--- src/rtl/apb_master_scheduler.sv ---
// ---------------------------------------------------------------------------
// apb_master_scheduler
//
// Two-requester APB3 master. Commands from port 0 and port 1 are arbitrated
// round-robin and issued on a single APB bus through SETUP and ACCESS. The
// completion (read data and error flag) goes back only to the port that owned
// the transfer. A programmable pready timeout closes a hung ACCESS phase with
// an error response.
//
// Ports
//   pclk, preset_n              clock, async active-low reset
//   reqN_valid/ready            command handshake, port N (ready is
//                               combinational, only in IDLE)
//   reqN_write/addr/wdata       command payload, port N
//   rspN_valid                  one-cycle completion pulse, port N
//   rsp_rdata, rsp_slverr       shared response payload, held until the next
//                               completion
//   busy                        transfer in flight (SETUP or ACCESS)
//   psel, penable, pwrite,
//   paddr, pwdata               APB master outputs
//   prdata, pready, pslverr     APB slave inputs
// ---------------------------------------------------------------------------
module apb_master_scheduler #(
   parameter int ADDR_WIDTH     = 32,
   parameter int DATA_WIDTH     = 32,
   parameter int TIMEOUT_CYCLES = 16
) (
   input  logic                  pclk,
   input  logic                  preset_n,
   // port 0
   input  logic                  req0_valid,
   output logic                  req0_ready,
   input  logic                  req0_write,
   input  logic [ADDR_WIDTH-1:0] req0_addr,
   input  logic [DATA_WIDTH-1:0] req0_wdata,
   // port 1
   input  logic                  req1_valid,
   output logic                  req1_ready,
   input  logic                  req1_write,
   input  logic [ADDR_WIDTH-1:0] req1_addr,
   input  logic [DATA_WIDTH-1:0] req1_wdata,
   // responses
   output logic                  rsp0_valid,
   output logic                  rsp1_valid,
   output logic [DATA_WIDTH-1:0] rsp_rdata,
   output logic                  rsp_slverr,
   output logic                  busy,
   // APB
   output logic                  psel,
   output logic                  penable,
   output logic                  pwrite,
   output logic [ADDR_WIDTH-1:0] paddr,
   output logic [DATA_WIDTH-1:0] pwdata,
   input  logic [DATA_WIDTH-1:0] prdata,
   input  logic                  pready,
   input  logic                  pslverr
);

   typedef enum logic [1:0] {IDLE, SETUP, ACCESS} state_t;

   // Timeout compare value; a zero TIMEOUT_CYCLES disables the abort path.
   localparam bit          TO_EN   = (TIMEOUT_CYCLES != 0);
   localparam logic [15:0] TO_LAST = TO_EN ? 16'(TIMEOUT_CYCLES - 1) : 16'd0;

   state_t      state;
   logic        last_grant;   // port granted most recently (resets to 1)
   logic        owner;        // port owning the transfer in flight
   logic [15:0] wait_cnt;     // ACCESS cycles seen with pready low
   logic        grant0;
   logic        grant1;
   logic        idle_ok;
   logic        timeout_hit;

   // Round-robin: on contention the port that did not win last time wins.
   always_comb begin
      grant0 = req0_valid & (~req1_valid | last_grant);
      grant1 = req1_valid & (~req0_valid | ~last_grant);
   end

   // Ready is gated by reset so it reads 0 the moment reset asserts.
   assign idle_ok     = (state == IDLE) & preset_n;
   assign req0_ready  = idle_ok & grant0;
   assign req1_ready  = idle_ok & grant1;

   assign timeout_hit = TO_EN && (wait_cnt == TO_LAST);

   always_ff @(posedge pclk or negedge preset_n) begin
      if (!preset_n) begin
         state      <= IDLE;
         last_grant <= 1'b1;
         owner      <= 1'b0;
         wait_cnt   <= '0;
         psel       <= 1'b0;
         penable    <= 1'b0;
         busy       <= 1'b0;
         pwrite     <= 1'b0;
         paddr      <= '0;
         pwdata     <= '0;
         rsp0_valid <= 1'b0;
         rsp1_valid <= 1'b0;
         rsp_rdata  <= '0;
         rsp_slverr <= 1'b0;
      end else begin
         rsp0_valid <= 1'b0;
         rsp1_valid <= 1'b0;
         case (state)
            IDLE: begin
               if (grant0 | grant1) begin
                  pwrite     <= grant1 ? req1_write : req0_write;
                  paddr      <= grant1 ? req1_addr  : req0_addr;
                  pwdata     <= grant1 ? req1_wdata : req0_wdata;
                  owner      <= grant1;
                  last_grant <= grant1;
                  state      <= SETUP;
                  psel       <= 1'b1;
                  busy       <= 1'b1;
               end
            end
            SETUP: begin
               state    <= ACCESS;
               penable  <= 1'b1;
               wait_cnt <= '0;
            end
            ACCESS: begin
               // pready takes priority over a timeout landing in the same cycle.
               if (pready || timeout_hit) begin
                  state      <= IDLE;
                  psel       <= 1'b0;
                  penable    <= 1'b0;
                  busy       <= 1'b0;
                  rsp_rdata  <= (pready && !pwrite) ? prdata : '0;
                  rsp_slverr <= pready ? pslverr : 1'b1;
                  rsp0_valid <= ~owner;
                  rsp1_valid <= owner;
               end else begin
                  wait_cnt <= wait_cnt + 16'd1;
               end
            end
            default: begin
               state   <= IDLE;
               psel    <= 1'b0;
               penable <= 1'b0;
               busy    <= 1'b0;
            end
         endcase
      end
   end

endmodule

--- config.mk ---
export PLATFORM = ihp-sg13g2
export DESIGN_NAME = apb_master_scheduler
export DESIGN_NICKNAME = d
export VERILOG_FILES = /design/src/rtl/apb_master_scheduler.sv
export SDC_FILE = /design/constraint.sdc
export NUM_CORES = 1
export LEC_CHECK = 0
export BUFFER_PORTS_ARGS = -buffer_cell sg13g2_buf_2
export CAP_MARGIN = 20
export CORE_MARGIN = 30
export CORE_UTILIZATION = 31
export CTS_CLUSTER_SIZE = 8
export DETAILED_ROUTE_END_ITERATION = 12
export PLACE_DENSITY = 0.67
export SYNTH_ARGS = -nofsm -noshare
export SYNTH_HDL_FRONTEND = slang
export SYNTH_SLANG_ARGS = --single-unit
--- constraint.sdc ---
create_clock -name pclk -period 1 [get_ports pclk]
set_input_delay 0.25 -clock pclk [delete_from_list [all_inputs] [get_ports pclk]]
set_output_delay 0.25 -clock pclk [all_outputs]
set_load 0.005 [all_outputs]
# Word level (Yosys, flattened, before mapping)
# Index checks and enable logic that the tools add are counted.
dict set report classes {
  bitwise 14
  n_eq_ne 6
  add_sub_neg 1
  mux 18
  n_reduce_logical 11
}
# op count
set ops {}
lappend ops {{32-bit two-way mux} 3}
lappend ops {{16-bit case mux with 2 select lines} 1}
lappend ops {{16-bit by 1-bit adder with 16-bit output, second input constant} 1}
lappend ops {{16-bit by 4-bit equality test with 1-bit output, second input constant} 1}
lappend ops {{16-bit two-way mux} 1}
lappend ops {{2-bit AND reduction} 5}
lappend ops {{1-bit two-way mux} 8}
lappend ops {{1-bit NOT} 6}
lappend ops {{1-bit case mux with 3 select lines} 2}
lappend ops {{2-bit case mux with 3 select lines} 1}
lappend ops {{1-bit bitwise AND} 5}
lappend ops {{2-bit two-way mux} 2}
lappend ops {{2-bit inequality test, second input constant} 2}
lappend ops {{1-bit OR} 3}
lappend ops {{3-bit AND reduction} 1}
lappend ops {{2-bit by 1-bit equality test with 1-bit output, second input constant} 1}
lappend ops {{2-bit equality test, second input constant} 1}
lappend ops {{2-bit zero test} 1}
lappend ops {{2-bit by 1-bit inequality test with 1-bit output, second input constant} 1}
lappend ops {{2-bit nonzero test} 1}
lappend ops {{1-bit logical AND} 1}
lappend ops {{1-bit zero test} 1}
lappend ops {{1-bit logical OR} 1}
dict set report word_totals {
  inputBits 168
  ff_bits 122
  output_inout_bits 105
}

# Longest topological paths before layout
# Gate-level depths: netlist (run 1).
dict set report logic_depth {
  word_depth 6
  ltp_mapped 7
  ltp_nobuf 4
}

# Worst setup path before layout (run 1)
# No wires, ideal clock.
dict set report synth_timing {
  path_type {register -> register}
  start {reg state[1]}
  end {reg wait_cnt[15]}
  t_arrival_ns 1.000
  path_stages_with_launch 7
  period_less_slack_ns 1.122
  path_buffers 2
  t_required_ns 0.878
  setup_time_ns 0.122
  path_slack_ns -0.122
  cell_sequence {dfrbpq_1 -> buf_8 -> nand2b_1 -> buf_4 -> nor4_2 -> and4_1 -> mux2_1}
}
dict set report synth_between {
  elab_chain_cells 3
  elab_cells_between_ends 6
  classes_between {3 x eq/ne; 1 x mux; 2 x reduce/logical}
}
# element line
set synth_lines {}
lappend synth_lines {{start, declared} 65} ;# state_t state;
lappend synth_lines {{start signal, assigned} 89} ;# state <= IDLE;
lappend synth_lines {{start signal, assigned} 114} ;# state <= SETUP;
lappend synth_lines {{start signal, assigned} 120} ;# state <= ACCESS;
lappend synth_lines {{2-bit equality test or 2-bit by 1-bit equality test with 1-bit output (tied branches)} 106} ;# case (state)
lappend synth_lines {{2-bit inequality test (no source line) or 2-bit nonzero test (tied branches)} n/a}
lappend synth_lines {{2-bit AND reduction (no source line)} n/a}
lappend synth_lines {{end signal, assigned} 136} ;# wait_cnt <= wait_cnt + 16'd1;
lappend synth_lines {{end, declared} 68} ;# logic [15:0] wait_cnt;
# Several ways; a longest one is shown, not always the timed one.
# A chain may end at the register's enable or synchronous reset.

# Worst setup path in the final report (run 1)
dict set report layout_timing {
  start {reg state[1]}
  end {out req0_ready}
}
dict set report layout_between {
  elab_chain_cells 3
}
# element line
set layout_lines {}
lappend layout_lines {{2-bit zero test} 81} ;# assign idle_ok = (state == IDLE) & preset_n;
lappend layout_lines {{1-bit bitwise AND} 81}
lappend layout_lines {{1-bit bitwise AND} 82} ;# assign req0_ready = idle_ok & grant0;
lappend layout_lines {{end, declared} 32} ;# output logic req0_ready,
# Every way passes these cells.

==> results.py, run 1 <==
metrics = {
    "outcome": {
        "outcome": "finished with violations",
        "violations_in_the_final_reports": "max-fanout violations, negative setup slack",
    },
    "sta": {
        "worst_slack_ps": -297,
        "fin_hold_ws_ps": 44.4,
        "final.setup_skew_ps": 9.82,
        "setup_viols_final": 95,
        "timing.fmax_ghz": 0.771,
        "min_period_ps": 1300,
        "worst-slew-pin-transition_ps": 200,
        "layout_worst_path_cycle_share_pct": 130,
        "setup_repair_after_global_routing_missed_its_margin": "true",
        "max_slew_margin_pct": 92.0,
        "hold_violations_final": 0,
        "number_of_max_slew_violations_in_the_final_report": 0,
        "setup_total_negative_slack_ps": -8370,
        "pins_over_their_fanout_limit": 1,
    },
    "power_and_ir_drop": {
        "power_density_nw_per_um2": 1470,
        "power_leakage_nw": 1150,
        "max_vdd_drop_v": 0.0227,
    },
    "floorplan": {
        "die_w_um": 238,
        "io_pins": 273,
        "die_h_um": 238,
        "taps": 0,
        "floorplan.initialDensity_pct": 31.2,
        "rows": 47,
        "fp.dieArea_um2": 56700,
        "placeableCoreArea_um2": 31600,
    },
    "synth": {
        "postSynthRegisterBits": 122,
        "syn_area_um2": 9840,
        "postSynth.topFlopCell": "dfrbpq_1",
        "synth.yosys.warnings": 1,
        "syn_area_per_cell_um2": 17.3,
        "synth-seq-area-share_pct": 60.7,
        "syn-instance-count": 569,
        "synthDistinctLibCells": 28,
        "post_synthesis_net_count": 737,
    },
    "setup_path": {
        "crit_arrival_ps": 1050,
        "critical_path_class": "flop to primary output",
        "critPathRequiredTime_ps": 750,
        "critical_path.endpoint_type": "primary output",
        "critical_path.max_fanout": 3,
        "critical_path.slowest_cell": "dfrbpq_2",
        "start_kind": "flop",
        "cp_slowest_stage_delay_ps": 180,
        "cp_cell_sequence": "nor2_2 -> and3_2 -> buf_8 -> and2_1 -> buf_2",
    },
    "routing": {
        "route.layer.metal2.wl_mm": 14.4,
        "via_count": 5312,
        "postRouteWirelength_mm": 30.2,
        "routed-wl-metal3_mm": 15.2,
        "drt_first_iter_violations": 180,
        "remaining_drc_errors": 0,
        "post_drt_wl_per_cell_um": 30.6,
        "viasPerCell": 5.37,
        "dr_wl_metal4_um": 635,
        "detail_route.first_pass.iterations": 4,
        "final_antenna_net_count": 0,
    },
    "cts": {
        "h-tree-depth": 5,
        "clock_tree.root_cell": "buf_8",
        "clk_path_buf_depth": 3,
        "insertion_delay_ps": 370,
        "clock_input_transition_at_the_sequential_cells_of_the_worst_setup_and_hold_paths_ps": 20,
        "numClockSinks": 122,
        "cts-hold-fix-buffers": 0,
        "cts_tree": "done",
        "cts_inserted_buffers": 49,
    },
    "global_routing": {
        "grt_usage_pct": 6.94,
        "grt_overflow_total": 0,
        "maximum_number_of_pins_on_one_net_before_global_route_repair": 17,
        "antenna_found_initial": 0,
        "grt_first_pass_wirelength_mm": 43.5,
        "grt_pass1_vias": 5719,
    },
    "hold_path": {
        "hold_path.class": "input port to flop",
    },
    "placement": {
        "io_buffers": 272,
        "pre_cts_slack_ps": -130,
        "place_congestion": 0.632,
        "hpwlAfterDp_mm": 25.0,
    },
    "layout": {
        "layout.nets": 1152,
        "post_route_cells_drive_above_1_share_pct": 41.0,
        "antenna_cells": 0,
        "area.growth.synth_to_final_pct": 53.8,
    },
    "flow_run": {
        "maxCapViolations": 0,
    },
}
==> metal layers <==
metal | vias to the layer above | part of all wire (%) | global-route usage [%]
Metal5 | - | 0 | 0
Metal4 | 0 | 2.1 | 0.114
Metal3 | 83 | 50 | 12.6
Metal2 | 2394 | 48 | 15.3
Metal1 | 2835 | - | -
==> through the flow <==
step / power (mW) / cells / instance area, um2 / utilization (%)
after floorplan: 12.1 / 569 / 9920 / -
after global routing: 23.3 / 989 / 15100 / 48.0
after global placement: 15.3 / 913 / 13200 / 41.9
after CTS: 22.4 / 986 / 15100 / 47.8
final: 22.2 / 989 / 15100 / 48.0
after detailed placement: 15.4 / 913 / 13200 / 41.9
==> worst max-delay path, delay by kind of cell (launching register included) <==
kind | cells | cell delay (ps)
buf+inv | 2 | 160
flops | 1 | 180
simple gates | 3 | 340
==> worst paths after layout <==
kind | startpoint | to | slack [ps] | cells past startpoint
max | state[1] | req0_ready | -300 | 5
min | prdata[4] | rsp_rdata[4] | 40 | 3
max reg2reg | last_grant | paddr[13] | -140 | 7
min reg2reg | owner | rsp0_valid | 250 | 1
max in group asynchronous | preset_n | rsp1_valid | 440 | 3
min in group asynchronous | preset_n | paddr[14] | 180 | 1
==> registers in the layout, indices dropped and copies added, names as in the netlist <==
signal,count
wait_cnt,16
penable,1
rsp1_valid,1
paddr,32
pwdata,32
psel,1
rsp_rdata,32
last_grant,1
state,2
rsp_slverr,1
rsp0_valid,1
pwrite,1
owner,1
==> power by group <==
group / switching, mW / internal (mW)
clock: 1.86 / 4.76
sequential: 0.596 / 9.32
combinational: 2.80 / 2.86
total: 5.26 / 16.9
==> synth_stat cells, types with 8 or more instances <==
master | instances | area share [%]
buf_2 | 16 | 1.5
a21oi_1 | 11 | 1.0
nor2_1 | 12 | 0.89
inv_1 | 115 | 6.4
o21ai_1 | 103 | 9.5
buf_1 | 19 | 1.4
dfrbpq_1 | 122 | 61
nand3_1 | 8 | 0.74
nand2_1 | 41 | 3.0
a22oi_1 | 68 | 7.5
==> kinds of logic after synthesis <==
family	synth area share, %
AO/OA/AOI/OAI	18.8
buffers and inverters	10.5
flip-flops	60.7
AND/OR/NAND/NOR	8.59
multiplexers	0.922
XOR/XNOR	0.443
==> area by class of cell <==
class	count	area [um2]
Clock buffer	50	1510
Clock inverter	6	32.7
Fill cell	1826	16400
Inverter	115	628
Multi-Input combinational cell	291	2880
Sequential cell	122	5990
Timing Repair Buffer	405	4090
==> cells in the final DEF, fill, tap and decap left out, types with 7 or more instances in the layout <==
| master | n |
|---|---|
| buf_8 | 56 |
| inv_1 | 120 |
| buf_1 | 71 |
| buf_2 | 296 |
| a21oi_1 | 11 |
| a22oi_1 | 68 |
| nor2_1 | 10 |
| dfrbpq_1 | 115 |
| nand3_1 | 8 |
| nand2_1 | 40 |
| buf_4 | 12 |
| o21ai_1 | 103 |
| dfrbpq_2 | 7 |
| buf_16 | 20 |
==> timing repair <==
action,4_1_cts,5_1_grt
setup endpoints to repair,101,122
pin swaps,20,13
setup buffers,18,4
resized for setup,39,6
gates cloned,0,0
Power figures use the tool's default switching activity.
==> inputs of run 2 (changes only) <==
- CORE_MARGIN: 30 -> 25
- GPL_ROUTABILITY_DRIVEN: not set -> 0
- GPL_TIMING_DRIVEN: not set -> 0
==> run 2 against run 1 <==
Net effect: the run still ends with max-fanout violations, negative setup slack unresolved; setup slack got worse by 150 ps; sequential cell count unchanged; global-route usage increased by 0.75 points; clock power about the same; utilization increased by 4.7 points; clock-buffer cell count increased by 1; via count increased by 4.7%; register-to-register slack got worse by 120 ps; first-iteration DRC count increased by 32%; total power increased by 6.4%; sequential share of layout area decreased by 2.7 points; largest cell class unchanged.
==> results.py, run 2 (synthesized netlist as in run 1, its figures left out) <==
metrics = {
    "routing": {
        "viasPerCell": 5.55,
        "final_antenna_net_count": 0,
        "postRouteWirelength_mm": 32.2,
        "drt_first_iter_violations": 237,
        "dr_wl_metal4_um": 706,
        "post_drt_wl_per_cell_um": 32.1,
        "routed-wl-metal3_mm": 15.4,
        "remaining_drc_errors": 0,
        "route.layer.metal2.wl_mm": 16.0,
        "via_count": 5562,
        "detail_route.first_pass.iterations": 4,
    },
    "power_and_ir_drop": {
        "max_vdd_drop_v": 0.0246,
        "power_density_nw_per_um2": 1450,
        "power_leakage_nw": 1080,
    },
    "sta": {
        "number_of_max_slew_violations_in_the_final_report": 0,
        "setup_viols_final": 116,
        "timing.fmax_ghz": 0.691,
        "worst_slack_ps": -446,
        "hold_violations_final": 0,
        "setup_repair_after_global_routing_missed_its_margin": "true",
        "final.setup_skew_ps": 8.71,
        "min_period_ps": 1450,
        "worst-slew-pin-transition_ps": 241,
        "max_slew_margin_pct": 90.4,
        "pins_over_their_fanout_limit": 1,
        "setup_total_negative_slack_ps": -20550,
        "layout_worst_path_cycle_share_pct": 145,
    },
    "cts": {
        "h-tree-depth": 5,
        "clk_path_buf_depth": 3,
        "cts-hold-fix-buffers": 0,
        "clock_input_transition_at_the_sequential_cells_of_the_worst_setup_and_hold_paths_ps": 20,
        "clock_tree.root_cell": "buf_8",
        "insertion_delay_ps": 370,
        "numClockSinks": 122,
        "cts_tree": "done",
        "cts_inserted_buffers": 49,
    },
    "global_routing": {
        "grt_pass1_vias": 5789,
        "grt_first_pass_wirelength_mm": 43.6,
        "antenna_found_initial": 0,
        "grt_overflow_total": 0,
        "maximum_number_of_pins_on_one_net_before_global_route_repair": 17,
        "grt_usage_pct": 7.69,
    },
    "layout": {
        "mostFrequentLayoutCell": "buf_2",
        "largestRegisters": "paddr: 32 flops, pwdata: 32 flops, rsp_rdata: 32 flops",
        "antenna_cells": 0,
        "layout.nets": 1165,
        "post_route_cells_drive_above_1_share_pct": 47.1,
        "most-common-layout-cells": "buf_2 (294), inv_1 (120), dfrbpq_1 (109)",
        "area.growth.synth_to_final_pct": 65.1,
        "fin_util_pct": 52.6,
    },
    "outcome": {
        "outcome": "finished with violations",
        "violations_in_the_final_reports": "max-fanout violations, negative setup slack",
    },
    "floorplan": {
        "rows": 46,
        "die_h_um": 228,
        "fp.dieArea_um2": 52100,
        "taps": 0,
        "placeableCoreArea_um2": 30900,
        "floorplan.initialDensity_pct": 31.9,
        "io_pins": 273,
        "die_w_um": 228,
    },
    "flow_run": {
        "maxCapViolations": 0,
    },
    "placement": {
        "hpwlAfterDp_mm": 24.5,
        "io_buffers": 271,
        "pre_cts_slack_ps": -565,
    },
    "setup_path": {
        "critical_path.max_fanout": 3,
        "worst-r2r-cell-count": 12,
        "critical_path.endpoint_type": "primary output",
        "start_kind": "flop",
        "critPathRequiredTime_ps": 750,
        "critical_path_class": "flop to primary output",
        "crit_arrival_ps": 1200,
    },
    "hold_path": {
        "min_path_cells": 3,
        "hold_path.class": "input port to flop",
    },
}
## run 2: changes by cell type in the layout (fill, tap and decap cells not counted), moves of 6 or more
cell      delta
buf_8        +9
buf_1        -8
buf_16      +19
nand2_2     +29
dfrbpq_1     -6
dfrbpq_2     +6
nand2_1     -29
## run 2: per-layer routing
layer   global-route usage [%]  share of wire (%)
Metal4                   0.110                2.2
Metal3                    13.8                 48
Metal2                    17.1                 50
Metal5                       0                  0
## run 2: report_power, final
part           switching, mW  total, mW  internal, mW
combinational           3.18       7.03          3.84
clock                   1.89       6.66          4.77
sequential             0.605       9.94          9.34
total                   5.68       23.6          17.9
## run 2: what timing repair did
item | in CTS | in global routing
pin swaps | 17 | 86
setup buffers | 23 | 40
setup endpoints to repair | 121 | 123
resized for setup | 96 | 135
endpoints found under the hold margin | 0 | 0
## run 2: through the flow
stage	area (um2)	hold WS, ps	instances	power, mW
2_1_floorplan	9920	232	569	12.1
3_3_place_gp	12400	236	840	14.8
3_5_place_dp	12800	237	893	15.0
4_1_cts	15100	23.1	972	22.5
5_1_grt	16200	11.2	1003	24.7
6_report	16200	42.8	1003	23.6
## run 2: worst paths after layout
kind,start,endpoint,slack (ps)
max reg2reg,state[1],rsp_rdata[12],-260
min in group asynchronous,preset_n,wait_cnt[9],200
max in group asynchronous,preset_n,pwdata[21],120
min,prdata[4],rsp_rdata[4],40
max,state[1],req1_ready,-450
min reg2reg,owner,rsp0_valid,250
## run 2: worst max-delay path, stage by stage, from the launching register on
cell	delay, ps
dfrbpq_2	180
nor2_2	70
and3_1	150
buf_8	90
buf_16	60
buf_16	60
buf_16	60
and2_1	80
buf_2	80
## run 2: final cells by class
type	instances	area (um2)
clock buffer	51	1520
multi-input combinational	291	3050
buffer	35	764
clock inverter	6	32.7
timing repair buffer	383	4260
inverter	115	628
sequential	122	6000
fill	1651	14600
==> inputs of run 3 (changes only) <==
- REMOVE_ABC_BUFFERS: not set -> 1
==> run 3 against run 2 <==
Net effect: total power shrank 1.0%; combinational power shrank 3.0%; first-iteration DRC count grew 21%; fmax shrank 5.5%; clock power shrank 0.6%; global-route usage shrank 0.12 points; clock-buffer cell count shrank 2; cell count shrank 2.8%; non-clock buffer count shrank 26; hold slack gained 5.7 ps; largest cell class unchanged; the run still ends with max-fanout violations, negative setup slack unresolved; setup slack lost 85 ps.
==> results.py, run 3 (synthesized netlist as in run 1, its figures left out) <==
metrics = {
    "outcome": {
        "outcome": "finished with violations",
        "violations_in_the_final_reports": "max-fanout violations, negative setup slack",
    },
    "floorplan": {
        "fp.dieArea_um2": 52100,
        "placeableCoreArea_um2": 30900,
        "die_w_um": 228,
        "io_pins": 273,
        "taps": 0,
        "floorplan.initialDensity_pct": 31.9,
        "rows": 46,
        "die_h_um": 228,
    },
    "layout": {
        "fin_util_pct": 50.7,
        "most-common-layout-cells": "buf_2 (296), inv_1 (120), dfrbpq_1 (115)",
        "fillers": 1725,
        "layout.nets": 1139,
        "postLayoutCellArea_um2": 15700,
        "post_route_cells_drive_above_1_share_pct": 42.8,
        "antenna_cells": 0,
        "mostFrequentLayoutCell": "buf_2",
        "largestRegisters": "paddr: 32 flops, pwdata: 32 flops, rsp_rdata: 32 flops",
        "area.growth.synth_to_final_pct": 59.1,
    },
    "routing": {
        "drt_first_iter_violations": 286,
        "route.layer.metal2.wl_mm": 16.0,
        "routed-wl-metal3_mm": 13.7,
        "postRouteWirelength_mm": 30.1,
        "remaining_drc_errors": 0,
        "top_layer_used": "Metal4",
        "final_antenna_net_count": 0,
        "post_drt_wl_per_cell_um": 30.8,
        "viasPerCell": 5.49,
        "via_count": 5356,
        "detail_route.first_pass.iterations": 4,
        "dr_wl_metal4_um": 425,
    },
    "sta": {
        "worst_slack_ps": -531,
        "worst-slew-pin-transition_ps": 277,
        "setup_viols_final": 119,
        "max_slew_margin_pct": 89.0,
        "min_period_ps": 1530,
        "layout_worst_path_cycle_share_pct": 153,
        "setup_repair_after_global_routing_missed_its_margin": "true",
        "setup_total_negative_slack_ps": -26550,
        "timing.fmax_ghz": 0.653,
        "final.setup_skew_ps": 6.43,
        "pins_over_their_fanout_limit": 1,
        "hold_violations_final": 0,
        "number_of_max_slew_violations_in_the_final_report": 0,
    },
    "setup_path": {
        "critical_path.endpoint_type": "primary output",
        "critical_path.most_common_cell": "buf_16",
        "critical_path_class": "flop to primary output",
        "cp_slowest_stage_delay_ps": 180,
        "start_kind": "flop",
        "worst_r2r_startpoint": "wait_cnt[0]",
        "critical_path.slowest_cell": "dfrbpq_2",
        "critical_path.max_fanout": 2,
        "critPathRequiredTime_ps": 750,
        "crit_arrival_ps": 1280,
        "crit_start": "state[1]",
        "cp_cell_sequence": "buf_8 -> nor2_2 -> and3_2 -> buf_8 -> buf_16 -> buf_16 -> buf_16 -> and2_1 -> buf_2",
    },
    "global_routing": {
        "grt_usage_pct": 7.57,
        "antenna_found_initial": 0,
        "grt_first_pass_wirelength_mm": 43.3,
        "grt_pass1_vias": 5664,
        "maximum_number_of_pins_on_one_net_before_global_route_repair": 17,
        "grt_overflow_total": 0,
    },
    "cts": {
        "cts_inserted_buffers": 49,
        "clock_tree.root_cell": "buf_8",
        "h-tree-depth": 5,
        "insertion_delay_ps": 370,
        "clock_input_transition_at_the_sequential_cells_of_the_worst_setup_and_hold_paths_ps": 20,
        "cts_tree": "done",
        "numClockSinks": 122,
        "clk_path_buf_depth": 3,
    },
    "flow_run": {
        "maxCapViolations": 0,
    },
    "power_and_ir_drop": {
        "power.share.switching_pct": 23.3,
        "max_vdd_drop_v": 0.0147,
        "netSwitchingPower_mw": 5.45,
        "power_density_nw_per_um2": 1490,
        "sequentialPowerShare_pct": 42.5,
        "share_comb_of_total_power_pct": 29.1,
        "power_leakage_nw": 1100,
        "share_clk_of_total_power_pct": 28.3,
        "power_report.internal_total_mw": 17.9,
    },
    "placement": {
        "io_buffers": 272,
        "place_area_um2": 12400,
        "hpwlAfterDp_mm": 23.8,
        "pre_cts_slack_ps": -981,
    },
    "hold_path": {
        "hold_path_startpoint": "prdata[9]",
        "hold_path.class": "input port to flop",
    },
}
==> run 3: cell types whose count changed in the layout (fill, tap and decap cells not counted), sizes merged <==
| cell | change |
|---|---|
| buf | -28 |
==> run 3: through the flow <==
step / hold slack [ps] / instances / power [mW]
after floorplan: 232 / 528 / 11.8
after global placement: 255 / 800 / 14.5
after detailed placement: 254 / 871 / 14.7
after CTS: 19.8 / 966 / 23.2
after global routing: 17.3 / 975 / 24.5
final: 48.5 / 975 / 23.4
==> run 3: routing by layer <==
metal	up-vias	track usage, %
Metal2	2451	18.5
Metal3	80	12.4
Metal5	-	0
Metal1	2825	-
Metal4	0	0
==> run 3: final cells by class <==
cell class,count,area (um2),share of cell area (%)
multi-input cells,291,2880,18.4
inverters,115,628,4.01
clock inverters,6,32.7,0.209
flip-flops and latches,122,5990,38.3
clock buffers,49,1500,9.61
repair buffers,392,4620,29.5
==> run 3: critical path, delay by kind of cell, from the launching register on <==
family	cells	cell delay, ps
buffers and inverters	6	420
DFF	1	180
and+or+nand+nor	3	300
==> run 3: worst paths after layout <==
path / to / slack [ps] / depth (start not counted)
worst max register to register: rsp_slverr / -510 / 11
max in group asynchronous: last_grant / 120 / 5
worst max-delay path: req0_ready / -530 / 9
worst min-delay path: rsp_rdata[9] / 50 / 3
min in group asynchronous: pwdata[20] / 340 / 3
worst min register to register: rsp0_valid / 260 / 1
==> run 3: power by group through the flow <==
| stage | Sequential (mW) | Clock (mW) | Combinational (mW) |
|---|---|---|---|
| 2_1_floorplan | 9.93 | 0 | 1.84 |
| 3_3_place_gp | 10.1 | 0 | 4.40 |
| 3_5_place_dp | 9.96 | 0 | 4.76 |
| 4_1_cts | 9.96 | 6.73 | 6.53 |
| 5_1_grt | 10.1 | 6.96 | 7.44 |
| 6_report | 9.95 | 6.62 | 6.82 |
==> run 3: repair_timing <==
item                                    in CTS  in global routing
endpoints found under the setup margin     170                148
pin swaps                                   38                 19
hold buffers                                 0                  0
setup buffers                               41                 15
resized for setup                          162                 39
